## config.mk

```make
export PLATFORM = asap7
export DESIGN_NAME = bbus_sequencer_flat
export DESIGN_NICKNAME = d
export VERILOG_FILES = /design/src/rtl/bbus_sequencer_if.sv /design/src/rtl/bbus_sequencer.sv /design/src/flat_wrapper.sv
export SDC_FILE = /design/constraint.sdc
export NUM_CORES = 1
export LEC_CHECK = 0
export BUFFER_PORTS_ARGS = -buffer_cell BUFx4_ASAP7_75t_R
export CORE_MARGIN = 1.2
export CORE_UTILIZATION = 23
export CORNER = TC
export CTS_CLUSTER_SIZE = 40
export DETAILED_ROUTE_END_ITERATION = 6
export HOLD_SLACK_MARGIN = 15.0
export PLACE_DENSITY = 0.5
export SLEW_MARGIN = 30
export SYNTH_ARGS = -nofsm -noshare
export SYNTH_HDL_FRONTEND = slang
export SYNTH_SLANG_ARGS = --single-unit
export TNS_END_PERCENT = 50
```

## constraint.sdc

```tcl
# times in ps, capacitances in fF
create_clock -name clk -period 450 [get_ports clk]
set_input_delay 135 -clock clk [delete_from_list [all_inputs] [get_ports clk]]
set_output_delay 135 -clock clk [all_outputs]
set_load 0.5 [all_outputs]
```

## src/rtl/bbus_sequencer_if.sv

```systemverilog
// Shared peripheral bus bundle: both requester handshakes plus the external
// chip-side pins (data, address, chip selects, strobes). The sequencer
// uses the slave view; requesters / pin models use the master view.
interface bbus_sequencer_if;
  // W5300 requester
  logic       w_req;
  logic       w_rnw;
  logic [9:0] w_addr;
  logic [7:0] w_wdata;
  logic       w_ack;
  // SL811 requester
  logic       s_req;
  logic       s_rnw;
  logic       s_a0;
  logic [7:0] s_wdata;
  logic       s_ack;
  // shared read-back
  logic [7:0] rdata;
  // external bus pins
  logic [7:0] bd_i;
  logic [7:0] bd_o;
  logic       bd_oe;
  logic [9:0] baddr;
  logic       w5300_cs_n;
  logic       sl811_cs_n;
  logic       brd_n;
  logic       bwr_n;
  logic       busy;

  modport slave (
    input  w_req, w_rnw, w_addr, w_wdata,
    input  s_req, s_rnw, s_a0, s_wdata,
    input  bd_i,
    output w_ack, s_ack, rdata,
    output bd_o, bd_oe, baddr,
    output w5300_cs_n, sl811_cs_n, brd_n, bwr_n, busy
  );

  modport master (
    output w_req, w_rnw, w_addr, w_wdata,
    output s_req, s_rnw, s_a0, s_wdata,
    output bd_i,
    input  w_ack, s_ack, rdata,
    input  bd_o, bd_oe, baddr,
    input  w5300_cs_n, sl811_cs_n, brd_n, bwr_n, busy
  );
endinterface

```

## src/rtl/bbus_sequencer.sv

```systemverilog
// Timed sequencer / arbiter for the shared W5300 + SL811 peripheral bus.
// Each transaction runs IDLE -> SETUP -> STROBE -> HOLD -> GAP with fixed
// per-phase cycle counts; every output is registered.
// Build option: BBUS_RR_ARB_EN selects round-robin arbitration on a tie;
// when undefined, W5300 has fixed priority over SL811.
module bbus_sequencer #(
  parameter int SETUP  = 1,  // 1..15
  parameter int STROBE = 3,  // 1..15
  parameter int HOLD   = 1   // 1..15
) (
  input  logic             clk,
  input  logic             rst,
  bbus_sequencer_if.slave  bus
);

  // Phase counters count down to zero; loading N-1 gives exactly N cycles.
  localparam logic [3:0] SETUP_LD  = 4'(SETUP - 1);
  localparam logic [3:0] STROBE_LD = 4'(STROBE - 1);
  localparam logic [3:0] HOLD_LD   = 4'(HOLD - 1);

  typedef enum logic [2:0] {
    ST_IDLE,
    ST_SETUP,
    ST_STROBE,
    ST_HOLD,
    ST_GAP
  } state_t;

  state_t     state;
  logic [3:0] cnt;
  logic       sel_w;   // 1 = W5300 owns the current transaction
  logic       rnw_q;   // direction frozen at grant

`ifdef BBUS_RR_ARB_EN
  logic       last_w;  // 1 = W5300 was granted most recently
`endif

  // Winner selection and the winner's fields, as seen in the IDLE cycle.
  logic       g_w;
  logic       g_rnw;
  logic [9:0] g_addr;
  logic [7:0] g_wdata;

  // Arbitration and field mux for the requester that would be granted now.
  always_comb begin
    g_w = 1'b0;
`ifdef BBUS_RR_ARB_EN
    if (bus.w_req && bus.s_req) g_w = ~last_w;
    else                        g_w = bus.w_req;
`else
    g_w = bus.w_req;
`endif
    g_rnw   = g_w ? bus.w_rnw   : bus.s_rnw;
    g_addr  = g_w ? bus.w_addr  : {9'd0, bus.s_a0};
    g_wdata = g_w ? bus.w_wdata : bus.s_wdata;
  end

  // Sequencer FSM; outputs are loaded with the values of the state being entered.
  always_ff @(posedge clk) begin
    if (rst) begin
      state          <= ST_IDLE;
      cnt            <= 4'd0;
      sel_w          <= 1'b0;
      rnw_q          <= 1'b0;
      bus.w5300_cs_n <= 1'b1;
      bus.sl811_cs_n <= 1'b1;
      bus.brd_n      <= 1'b1;
      bus.bwr_n      <= 1'b1;
      bus.bd_oe      <= 1'b0;
      bus.bd_o       <= 8'd0;
      bus.baddr      <= 10'd0;
      bus.rdata      <= 8'd0;
      bus.w_ack      <= 1'b0;
      bus.s_ack      <= 1'b0;
      bus.busy       <= 1'b0;
`ifdef BBUS_RR_ARB_EN
      last_w         <= 1'b0;  // SL811 "last" so W5300 wins the first tie
`endif
    end else begin
      bus.w_ack <= 1'b0;
      bus.s_ack <= 1'b0;
      case (state)
        ST_IDLE: begin
          if (bus.w_req || bus.s_req) begin
            state          <= ST_SETUP;
            cnt            <= SETUP_LD;
            sel_w          <= g_w;
            rnw_q          <= g_rnw;
            bus.busy       <= 1'b1;
            bus.baddr      <= g_addr;
            bus.w5300_cs_n <= ~g_w;
            bus.sl811_cs_n <= g_w;
            bus.bd_oe      <= ~g_rnw;
            if (!g_rnw) bus.bd_o <= g_wdata;
`ifdef BBUS_RR_ARB_EN
            last_w         <= g_w;
`endif
          end
        end
        ST_SETUP: begin
          if (cnt == 4'd0) begin
            state     <= ST_STROBE;
            cnt       <= STROBE_LD;
            bus.brd_n <= ~rnw_q;
            bus.bwr_n <= rnw_q;
          end else begin
            cnt <= cnt - 4'd1;
          end
        end
        ST_STROBE: begin
          if (cnt == 4'd0) begin
            // Read data is captured at the edge that closes the strobe.
            if (rnw_q) bus.rdata <= bus.bd_i;
            state     <= ST_HOLD;
            cnt       <= HOLD_LD;
            bus.brd_n <= 1'b1;
            bus.bwr_n <= 1'b1;
          end else begin
            cnt <= cnt - 4'd1;
          end
        end
        ST_HOLD: begin
          if (cnt == 4'd0) begin
            state          <= ST_GAP;
            cnt            <= 4'd0;
            bus.w5300_cs_n <= 1'b1;
            bus.sl811_cs_n <= 1'b1;
            bus.bd_oe      <= 1'b0;
            bus.w_ack      <= sel_w;
            bus.s_ack      <= ~sel_w;
          end else begin
            cnt <= cnt - 4'd1;
          end
        end
        ST_GAP: begin
          // Turnaround cycle: never grants, so the bus idles for one cycle.
          state    <= ST_IDLE;
          cnt      <= 4'd0;
          bus.busy <= 1'b0;
        end
        default: begin
          state    <= ST_IDLE;
          cnt      <= 4'd0;
          bus.busy <= 1'b0;
        end
      endcase
    end
  end

endmodule

```

## src/flat_wrapper.sv

```systemverilog
// flat-port wrapper written by rule: the top's interface ports become plain ports
module bbus_sequencer_flat 
#(
  parameter int SETUP  = 1,          
  parameter int STROBE = 3,          
  parameter int HOLD   = 1           
)
  (clk, rst, bus_w_req, bus_w_rnw, bus_w_addr, bus_w_wdata, bus_s_req, bus_s_rnw, bus_s_a0, bus_s_wdata, bus_bd_i, bus_w_ack, bus_s_ack, bus_rdata, bus_bd_o, bus_bd_oe, bus_baddr, bus_w5300_cs_n, bus_sl811_cs_n, bus_brd_n, bus_bwr_n, bus_busy);
  bbus_sequencer_if bus_i ();
  input  logic clk;
  input  logic rst;
  input wire logic [$bits(bus_i.w_req)-1:0] bus_w_req;
  input wire logic [$bits(bus_i.w_rnw)-1:0] bus_w_rnw;
  input wire logic [$bits(bus_i.w_addr)-1:0] bus_w_addr;
  input wire logic [$bits(bus_i.w_wdata)-1:0] bus_w_wdata;
  input wire logic [$bits(bus_i.s_req)-1:0] bus_s_req;
  input wire logic [$bits(bus_i.s_rnw)-1:0] bus_s_rnw;
  input wire logic [$bits(bus_i.s_a0)-1:0] bus_s_a0;
  input wire logic [$bits(bus_i.s_wdata)-1:0] bus_s_wdata;
  input wire logic [$bits(bus_i.bd_i)-1:0] bus_bd_i;
  output wire logic [$bits(bus_i.w_ack)-1:0] bus_w_ack;
  output wire logic [$bits(bus_i.s_ack)-1:0] bus_s_ack;
  output wire logic [$bits(bus_i.rdata)-1:0] bus_rdata;
  output wire logic [$bits(bus_i.bd_o)-1:0] bus_bd_o;
  output wire logic [$bits(bus_i.bd_oe)-1:0] bus_bd_oe;
  output wire logic [$bits(bus_i.baddr)-1:0] bus_baddr;
  output wire logic [$bits(bus_i.w5300_cs_n)-1:0] bus_w5300_cs_n;
  output wire logic [$bits(bus_i.sl811_cs_n)-1:0] bus_sl811_cs_n;
  output wire logic [$bits(bus_i.brd_n)-1:0] bus_brd_n;
  output wire logic [$bits(bus_i.bwr_n)-1:0] bus_bwr_n;
  output wire logic [$bits(bus_i.busy)-1:0] bus_busy;
  assign bus_i.w_req = bus_w_req;
  assign bus_i.w_rnw = bus_w_rnw;
  assign bus_i.w_addr = bus_w_addr;
  assign bus_i.w_wdata = bus_w_wdata;
  assign bus_i.s_req = bus_s_req;
  assign bus_i.s_rnw = bus_s_rnw;
  assign bus_i.s_a0 = bus_s_a0;
  assign bus_i.s_wdata = bus_s_wdata;
  assign bus_i.bd_i = bus_bd_i;
  assign bus_w_ack = bus_i.w_ack;
  assign bus_s_ack = bus_i.s_ack;
  assign bus_rdata = bus_i.rdata;
  assign bus_bd_o = bus_i.bd_o;
  assign bus_bd_oe = bus_i.bd_oe;
  assign bus_baddr = bus_i.baddr;
  assign bus_w5300_cs_n = bus_i.w5300_cs_n;
  assign bus_sl811_cs_n = bus_i.sl811_cs_n;
  assign bus_brd_n = bus_i.brd_n;
  assign bus_bwr_n = bus_i.bwr_n;
  assign bus_busy = bus_i.busy;
  bbus_sequencer #(.SETUP(SETUP), .STROBE(STROBE), .HOLD(HOLD)) u_core (.clk(clk), .rst(rst), .bus(bus_i));
endmodule
```

# After elaboration in Yosys (flattened, before gate mapping)
# Index checks and enable logic that the tools add are counted.
# W data, S select, Z words.
[classes] add_sub_neg=1 eq_ne=7 n_mux=26 n_bitwise=7 n_reduce_logical=15
[ops] op="$mux W3" n=4
[ops] op="$mux W4" n=3
[ops] op="$pmux W1 S2" n=6
[ops] op="$pmux W3 S4" n=1
[ops] op="$pmux W4 S3" n=1
[ops] op="$reduce_and A3 Y1" n=4
[ops] op="$mux W10" n=1
[ops] op="$mux W1" n=9
[ops] op="$mux W8" n=1
[ops] op="$ne A2 B1 Y1 const B" n=4
[ops] op="$not A1 Y1" n=7
[ops] op="$eq A3 B2 Y1 const B" n=2
[ops] op="$reduce_or A3 Y1" n=2
[ops] op="$logic_not A4 Y1" n=1
[ops] op="$reduce_and A2 Y1" n=2
[ops] op="$reduce_and A4 Y1" n=1
[ops] op="$reduce_bool A2 Y1" n=2
[ops] op="$sub A4 B1 Y4 const B" n=1
[ops] op="$eq A3 B1 Y1 const B" n=1
[ops] op="$logic_not A3 Y1" n=1
[ops] op="$reduce_or A2 Y1" n=1
[ops] op="$logic_or A1 B1 Y1" n=1
[word_totals] reg_bits=43 input_bits=41 out_inout_bits=34 elab_cells=71

# Depth between registers and ports, before layout
# Gate-level depths: netlist of the first run.
[depth] word_depth=4 mapped_depth=7 depth_no_buf=4

# Worst setup path before layout of the first run
# Ideal clock, no wire load.
[synth_timing] kind="input port to flip-flop" from="input port bus_w_req" to="register u_core.sel_w" setup_time_ps=20.7 arrival_time_ps=268.6 required_time_ps=429.3 path_slack_ps=160.7 stages=6 n_path_buf=2 cell_sequence="BUFx2 -> AND4x2 -> BUFx3 -> INVx1 -> OA21x2 -> NOR2x1"
[synth_via] elab_chain_cells=2
[synth_rtl] item="from (decl)" line="flat_wrapper.sv:12" source="input wire logic [$bits(bus_i.w_req)-1:0] bus_w_req;"
[synth_rtl] item="$logic_or A1 B1 Y1" line="bbus_sequencer.sv:84" source="if (bus.w_req || bus.s_req) begin"
[synth_rtl] item="$reduce_and A2 Y1 (no line)"
[synth_rtl] item="to (signal assigned)" line="bbus_sequencer.sv:87" source="sel_w <= g_w;"
[synth_rtl] item="to (decl)" line="bbus_sequencer.sv:31" source="logic sel_w;"
# Parallel ways exist; a longest one is shown, timed or not.
# A chain may end at the register's enable or synchronous reset.

# Worst setup path in the final report of the first run
[layout_timing] from="register, netlist name u_core.bus.bd_oe" to="output port bus_bd_oe"
[layout_rtl] item="to (decl)" line="flat_wrapper.sv:25" source="output wire logic [$bits(bus_i.bd_oe)-1:0] bus_bd_oe;"
# No word-level cell between the ends.

==> summary.txt, run 1 <==
Status -> completed
H-tree level count -> 2
FP Rows -> 41
Clock transition at path regs -> 28 ps
Most frequent cells in the layout -> 79 x BUFx4, 45 x INVx1, 43 x DFFHQNx1
Post-Route Utilization -> 0.3107
Port Buffers -> 74
Crit Path Class -> flop to output port
Post-synthesis sequential area ratio -> 0.4239
DR DRC count -> 0
Syn Nets -> 280
Gpl congestion -> 0.5182
Fmax -> 3408 MHz
Num CTS Buffers -> 5
Maximum clock insertion buffer count -> 2
Worst setup margin -> 156.5 ps
Crit path launch type -> flop
CTS tree -> built
Vias in the first global route -> 2,105
Post-CTS setup buffer count -> 0
Rel. slew slack -> 0.5680
Setup WS pre-CTS -> 93.10 ps
Unique cell type count in the Yosys netlist -> 26
Hold Buf Count CTS -> 0
Critical-path maximum fanout -> 2
Reg2Reg Setup Slack -> 171 ps
Synth Area per Inst -> 0.1238 um^2
Clk sinks -> 43
Die area -> 188.8 um^2
Fraction of layout instances using a drive strength above 1 -> 0.4365
Cell count after placement -> 381
Lkg Pwr -> 36.51 nW
Hold WS -> 58.11 ps
Clk Latency, worst-skew pair -> 58 ps
Final Cell Area -> 38.81 um^2
Least-Margin Pin Slew -> 138.2 ps
Grt ovf -> 0
Core Footprint -> 124.9 um^2
First-pass GRT wire length -> 1036 um
Final non-filler cell total -> 389
Avg WL per Cell -> 1.635 um
CP required -> 315 ps
Vias per cell -> 5.506
Hold Vio Cnt, Final -> 0
Root buf cell -> BUFx4
Sum of negative setup slack -> 0 ps
Diodes inserted -> 0
Total Power -> 412.8 uW
Commonest non-fill, non-tap cell in the layout -> BUFx4
Syn Inst Count -> 239
Max cap viols -> 0
Area post-placement -> 37.92 um^2
Remaining antenna violation count -> 0
GRT Util Overall -> 0.04161
P&R area growth vs syn -> 31.20%
Endpoints failing setup -> 0
RSZ-0062 raised after global routing -> no
Die Y -> 13.74 um
Vias post-DR -> 2,142
Drt pass-1 iters -> 2
Syn Std Cell Area -> 29.58 um^2
IO Pins -> 75
CTS resizes -> 0
Crit path DAT -> 158 ps
Worst Skew -> 3.605 ps
Worst vdd ir -> 3309 uV
Crit end category -> output port
Post-DP HPWL -> 490.6 um
Die W -> 13.74 um
Hold Crit Class -> flop to flop
WL final -> 636 um
Final #Nets -> 347
Final Cycle Share -> 0.6521
FF+latch count, synth -> 43
DR iter-0 viols -> 78
Tmin final -> 293.5 ps
Starting density of the core -> 0.2368
Final Slew Violations -> 0
Yosys warnings -> 1
Pwr dens -> 10,640 nW/um^2
Largest net degree at the start of global routing -> 27
==> logic make-up after synthesis <==
family | share of synthesized area
AOI/OAI and AO/OA | 0.2262
buffers and inverters | 0.1207
xor gates and xnor gates | 0.005914
and+or+nand+nor | 0.2233
DFF | 0.4239
==> metal layers <==
metal / track usage / up-vias / wire length, um
M3: 0.06952 / 112 / 260
M2: 0.09989 / 1076 / 292
M1: - / 909 / -
M6: 0 / 0 / 0
M5: 0.01582 / 0 / 33
M7: 0 / - / 0
M4: 0.02070 / 45 / 50
==> worst paths after layout <==
| check | from | end | cells past startpoint |
|---|---|---|---|
| hold reg to reg | u_core.sel_w | u_core.bus.s_ack | 1 |
| setup / recovery | u_core.bus.bd_oe | bus_bd_oe | 2 |
| setup reg to reg | u_core.state[0] | u_core.bus.rdata[2] | 4 |
| hold / removal | u_core.sel_w | u_core.bus.s_ack | 1 |
==> power breakdown <==
group	switching, mW	total, mW	internal [mW]	leakage (nW)
combinational	0.0760	0.170	0.0936	25.8
clock	0.0403	0.0721	0.0318	1.11
sequential	0.0185	0.171	0.153	9.56
total	0.135	0.413	0.278	36.5
==> critical path: stages (launching register included) <==
cell and delay, ps:
DFFHQNx1 63, INVx1 11, BUFx4 26
==> area by class of cell <==
cell class | count | area [um^2]
Fill cell | 638 | 86.12
Multi-Input combinational cell | 137 | 13.47
Sequential cell | 43 | 12.54
Timing Repair Buffer | 74 | 7.552
Tap cell | 82 | 2.391
Inverter | 45 | 1.968
Clock buffer | 6 | 0.7144
Clock inverter | 2 | 0.1750
==> cells in the mapped netlist <==
cell	instances	share of area
OR4x2	1	0.0039
XNOR2x1	1	0.0059
AOI21x1	4	0.016
AO221x2	1	0.0054
OR5x1	2	0.0079
BUFx6f	5	0.025
OR2x2	1	0.0030
INVx1	45	0.067
NOR2x1	13	0.038
OR4x1	3	0.010
OA211x2	20	0.079
BUFx12f	1	0.0089
AO21x1	23	0.068
AND2x2	12	0.035
AND4x1	2	0.0069
BUFx2	6	0.015
NAND2x2	2	0.0099
NAND2x1	23	0.068
AND4x2	1	0.0039
OA21x2	14	0.048
DFFHQNx1	43	0.42
OAI21x1	1	0.0039
BUFx3	2	0.0059
AOI211x1	1	0.0059
OR3x1	8	0.024
AND3x1	4	0.012
==> registers in the layout (all words and copies together), names as in the netlist <==
register and cells:
u_core.cnt 4, u_core.state 3, u_core.bus.bd_o 8, u_core.bus.bd_oe 1, u_core.bus.sl811_cs_n 1, u_core.bus.rdata 8, u_core.bus.brd_n 1, u_core.bus.s_ack 1
u_core.bus.w5300_cs_n 1, u_core.bus.busy 1, u_core.rnw_q 1, u_core.bus.baddr 10, u_core.sel_w 1, u_core.bus.bwr_n 1, u_core.bus.w_ack 1
Note: power is estimated with default switching activity, not from simulation.
==> inputs of run 2 (changes only) <==
PLACE_DENSITY = 0.51   (was 0.5)
clock period = 255 ps   (was 450 ps; I/O delays follow)
==> run 2 against run 1 <==
  * Clock-buffer cell count unchanged
  * Global-route usage up 0.19 points
  * Total power grew 79%
  * Register-to-register slack lost 150 ps
  * Critical endpoint is now u_core.bus.bwr_n
  * Routed wire length increased by 3.6%
  * Largest power group is now combinational logic
  * Critical path type is now flop to flop
==> summary.txt, run 2 (same netlist as run 1, synthesis figures left out) <==
Max cap viols -> 0 (unchanged)
Status -> completed
CTS resizes -> 0 (unchanged)
Die area -> 188.8 um^2 (unchanged)
R2R cell count -> 5 (+1)
Port Buffers -> 74 (unchanged)
Clk Latency, worst-skew pair -> 56 ps (about the same)
Worst Skew -> 3.655 ps (+0.05018 ps)
Wl on M2 -> 296 um (+1.4%)
Largest net degree at the start of global routing -> 21 (-22%)
GRT Util Overall -> 0.04354 (+0.001929)
Drt pass-1 iters -> 3 (+1)
Area post-placement -> 39.44 um^2 (+4.0%)
Crit end category -> flop
Die W -> 13.74 um (unchanged)
DR DRC count -> 0 (unchanged)
Endpoints failing setup -> 0 (unchanged)
Hold WS -> 55.94 ps (-2.169 ps)
Biggest register -> u_core.bus.baddr
Avg WL per Cell -> 1.631 um (-0.23%)
CP required -> 308 ps (-7 ps)
Hold Crit Class -> primary input to flop
Hold Vio Cnt, Final -> 0 (unchanged)
RSZ-0062 raised after global routing -> no
Reg2Reg Setup Slack -> 19 ps (-152 ps)
Final #Nets -> 363 (+4.6%)
Lkg Pwr -> 38.58 nW (+5.7%)
Clk sinks -> 43 (unchanged)
Most frequent cells in the layout -> 79 x BUFx4, 45 x INVx1, 43 x DFFHQNx1
Total Power -> 738.4 uW (+79%)
P&R area growth vs syn -> 35.53%
Vias post-DR -> 2,191 (+2.3%)
Maximum clock insertion buffer count -> 2 (unchanged)
Max FFs per register -> 10 (unchanged)
Crit path launch type -> flop
Starting density of the core -> 0.2368 (unchanged)
Final non-filler cell total -> 404 (+3.9%)
Final Slew Violations -> 0 (unchanged)
Crit path DAT -> 289 ps (+131 ps)
M3 WL -> 268 um (+3.1%)
Hold Buf Count CTS -> 0 (unchanged)
M4 wire len -> 56 um (+12%)
Reg-to-reg startpoint -> u_core.state[0]
Vias in the first global route -> 2,250 (+6.9%)
Num CTS Buffers -> 5 (unchanged)
Remaining antenna violation count -> 0 (unchanged)
H-tree level count -> 2 (unchanged)
Vias per cell -> 5.423 (-1.5%)
Commonest non-fill, non-tap cell in the layout -> BUFx4
Crit Path Class -> flop to flop
WL final -> 659 um (+3.6%)
Worst vdd ir -> 4428 uV (+34%)
Cell count after placement -> 397 (+4.2%)
Fraction of layout instances using a drive strength above 1 -> 0.4627 (+0.02625)
First-pass GRT wire length -> 1087 um (+4.9%)
DR iter-0 viols -> 29 (-63%)
Critical-path maximum fanout -> 6 (+4)
Clock transition at path regs -> 25 ps (-3 ps)
Tmin final -> 235.8 ps
CTS tree -> built
Sum of negative setup slack -> 0 ps (unchanged)
Rel. slew slack -> 0.7609 (+0.1928)
Pwr dens -> 18,420 nW/um^2 (+73%)
Largest regs -> u_core.bus.baddr x10, u_core.bus.bd_o x8, u_core.bus.rdata x8
Root buf cell -> BUFx4
Fmax -> 4242 MHz
Die Y -> 13.74 um (unchanged)
Hold Crit Endpoint -> u_core.bus.rdata[5]
Worst R2R End -> u_core.bus.bwr_n
Diodes inserted -> 0 (unchanged)
Post-DP HPWL -> 519.7 um (+5.9%)
Final Cycle Share -> 0.9245
IO Pins -> 75 (unchanged)
Core Footprint -> 124.9 um^2 (unchanged)
Hold path cells -> 2 (+1)
Least-Margin Pin Slew -> 76.53 ps (-61.71 ps)
Grt ovf -> 0 (unchanged)
Final Cell Area -> 40.10 um^2 (+3.3%)
Gpl congestion -> 0.5096 (-1.7%)
FP Rows -> 41 (unchanged)
Post-CTS setup buffer count -> 0 (unchanged)
Hold path start -> bus_bd_i[5]
## run 2: routing by layer
metal  GRT usage  vias up  part of all wire
M3       0.07348      111              0.41
M1             -      940                 -
M7             0        -                 0
M4       0.02029       42             0.085
M2        0.1047     1098              0.45
M5       0.01688        0             0.056
M6             0        0                 0
## run 2: critical path, cell delays in order, from the launching register on
cell	delay (ps)
DFFHQNx1	67
BUFx3	33
XNOR2x1	22
OR4x1	55
OR3x1	35
AO21x1	21
## run 2: layout make-up
type                            count  area [um^2]
Clock buffer                        6       0.5832
Clock inverter                      1      0.07290
Fill cell                         620        84.84
Inverter                           45        1.968
Multi-Input combinational cell    137        13.47
Sequential cell                    43        12.54
Tap cell                           82        2.391
Timing Repair Buffer               90        9.069
## run 2: how the worst max path moves through the flow
stage | startpoint | cells past startpoint | slack [ps] | to
2_1_floorplan | u_core.cnt[0] | 6 | 18 | u_core.bus.rdata[5]
3_3_place_gp | bus_w_req | 6 | 12 | u_core.bus.bd_o[2]
3_5_place_dp | bus_w_req | 6 | 7 | u_core.bus.bd_o[4]
4_1_cts | u_core.state[0] | 5 | 19 | u_core.bus.bwr_n
5_1_grt | u_core.state[0] | 5 | 14 | u_core.bus.brd_n
6_report | u_core.state[0] | 5 | 19 | u_core.bus.bwr_n
## run 2: through the flow
step | util | worst slack [ps]
after floorplan | - | 17.55
after global placement | 0.3157 | 11.91
after detailed placement | 0.3157 | 6.619
after CTS | 0.3209 | 19.24
after global routing | 0.3209 | 13.83
final | 0.3209 | 19.24
## run 2: power breakdown
group | internal (mW) | total [mW] | leakage, nW | switching [mW]
clock network | 0.0412 | 0.105 | 0.742 | 0.0640
logic | 0.189 | 0.341 | 28.3 | 0.152
registers | 0.269 | 0.292 | 9.56 | 0.0230
total | 0.500 | 0.738 | 38.6 | 0.239
==> inputs of run 3 (changes only) <==
CORE_ASPECT_RATIO = 0.7   (was not set)
==> run 3 against run 2 <==
  * Critical path depth is the same
  * Fmax grew 0.70%
  * Clock power grew 53%
  * Final area grew 1.1%
  * Global-route usage shrank 0.052 points
  * Register-to-register slack gained 2 ps
  * Hold slack gained 1.1 ps
  * Setup slack gained 1.6 ps
  * Utilization grew 0.63 points
  * Via count grew 4.4%
  * Largest power group unchanged
  * Highest routed layer unchanged
==> summary.txt, run 3 (same netlist as run 1, synthesis figures left out) <==
Sum of negative setup slack -> 0 ps (unchanged)
Post-CTS setup buffer count -> 0 (unchanged)
H-tree level count -> 2 (unchanged)
WL final -> 673 um (+2.1%)
First-pass GRT wire length -> 1030 um (-5.2%)
Lkg Pwr -> 40.02 nW (+3.7%)
Root buf cell -> BUFx4
CP required -> 309 ps (about the same)
IO Pins -> 75 (unchanged)
Crit end category -> flop
Avg WL per Cell -> 1.712 um (+5.0%)
Wl on M2 -> 317 um (+7.1%)
DR iter-0 viols -> 36 (+24%)
Status -> completed
Die Y -> 11.89 um (-13%)
Commonest non-fill, non-tap cell in the layout -> BUFx4
DR DRC count -> 0 (unchanged)
Largest regs -> u_core.bus.baddr x10, u_core.bus.bd_o x8, u_core.bus.rdata x8
Final Slew Violations -> 0 (unchanged)
Vias per cell -> 5.819 (+7.3%)
M3 WL -> 247 um (-7.8%)
CTS resizes -> 0 (unchanged)
GRT Util Overall -> 0.04302 (-0.0005245)
CTS tree -> built
Largest net degree at the start of global routing -> 21 (unchanged)
Grt ovf -> 0 (unchanged)
Crit path DAT -> 288 ps (about the same)
Endpoints failing setup -> 0 (unchanged)
Clock transition at path regs -> 25 ps (about the same)
Core Footprint -> 123.9 um^2 (-0.81%)
Total Power -> 801.5 uW (+8.5%)
Rel. slew slack -> 0.7619 (+0.001007)
Max cap viols -> 0 (unchanged)
Clk Latency, worst-skew pair -> 56 ps (about the same)
FP Rows -> 34 (-17%)
Vias post-DR -> 2,287 (+4.4%)
Clk sinks -> 43 (unchanged)
Hold Vio Cnt, Final -> 0 (unchanged)
Final #Nets -> 365 (+0.55%)
Diodes inserted -> 0 (unchanged)
Vias in the first global route -> 2,169 (-3.6%)
Worst vdd ir -> 4589 uV (+3.6%)
Max FFs per register -> 10 (unchanged)
Biggest register -> u_core.bus.baddr
Least-Margin Pin Slew -> 76.20 ps (-0.3220 ps)
Most frequent cells in the layout -> 79 x BUFx4, 45 x INVx1, 43 x DFFHQNx1
Fmax -> 4271 MHz (+0.70%)
Crit Path Class -> flop to flop
M4 wire len -> 74 um (+32%)
RSZ-0062 raised after global routing -> no
Die W -> 15.96 um (+16%)
Maximum clock insertion buffer count -> 2 (unchanged)
Tmin final -> 234.1 ps (-1.627 ps)
Hold Crit Class -> primary input to flop
Critical-path maximum fanout -> 6 (unchanged)
Fraction of layout instances using a drive strength above 1 -> 0.4677 (+0.004959)
Die area -> 189.7 um^2 (+0.46%)
Crit path launch type -> flop
Num CTS Buffers -> 5 (unchanged)
Gpl congestion -> 0.5368 (+5.3%)
P&R area growth vs syn -> 37.06%
Hold Buf Count CTS -> 0 (unchanged)
Starting density of the core -> 0.2387 (+0.001922)
Remaining antenna violation count -> 0 (unchanged)
Port Buffers -> 74 (unchanged)
Drt pass-1 iters -> 2 (-1)
Final Cycle Share -> 0.9182 (-0.006381)
Post-DP HPWL -> 529.5 um (+1.9%)
Pwr dens -> 19,770 nW/um^2 (+7.3%)
Worst Skew -> 3.060 ps (-0.5951 ps)
==> run 3: changes by cell type in the layout (fill, tap and decap cells not counted) <==
cell | previous run | this run
INVx3 | 1 | 0
BUFx24 | 0 | 1
BUFx10 | 0 | 1
BUFx6f | 2 | 4
==> run 3: per-stage QoR <==
step / area [um^2] / std cells / util / hold WS (ps) / setup WS, ps
finish: 40.55 / 393 / 0.3272 / 57.06 / 20.87
global route: 40.55 / 393 / 0.3272 / 54.33 / 15.92
CTS: 40.55 / 393 / 0.3272 / 55.85 / 21.40
detailed placement: 39.32 / 385 / 0.3173 / 60.24 / 9.510
global placement: 39.32 / 385 / 0.3173 / 60.31 / 12.20
floorplan: 29.58 / 239 / - / 57.11 / 17.55
==> run 3: area by class of cell <==
cell class	instances	area [um^2]
fillers	601	83.38
multi-input cells	137	13.47
flip-flops and latches	43	12.54
repair buffers	92	9.360
well taps	68	1.983
inverters	45	1.968
clock buffers	8	1.225
==> run 3: worst max-delay path: stages, from the launching register on <==
cell and delay, ps:
DFFHQNx1 67, BUFx3 33, XNOR2x1 21, OR4x1 55, OR3x1 35, AO21x1 20
==> run 3: path summary, 6_finish.rpt <==
kind / end / slack (ps) / cells past startpoint / startpoint
worst max-delay path: u_core.bus.bwr_n / 21 / 5 / u_core.state[0]
worst min-delay path: u_core.bus.rdata[6] / 57 / 2 / bus_bd_i[6]
worst max register to register: u_core.bus.bwr_n / 21 / 5 / u_core.state[0]
worst min register to register: u_core.bus.s_ack / 59 / 1 / u_core.sel_w
==> run 3: power breakdown <==
group,switching [mW],internal [mW]
logic,0.151,0.196
registers,0.0234,0.269
clock network,0.0668,0.0947
==> run 3: routing by layer <==
metal,part of all wire,global-route usage
M6,0,0
M4,0.11,0.02505
M2,0.47,0.1072
M5,0.051,0.01183
M3,0.37,0.06820
M7,0,0
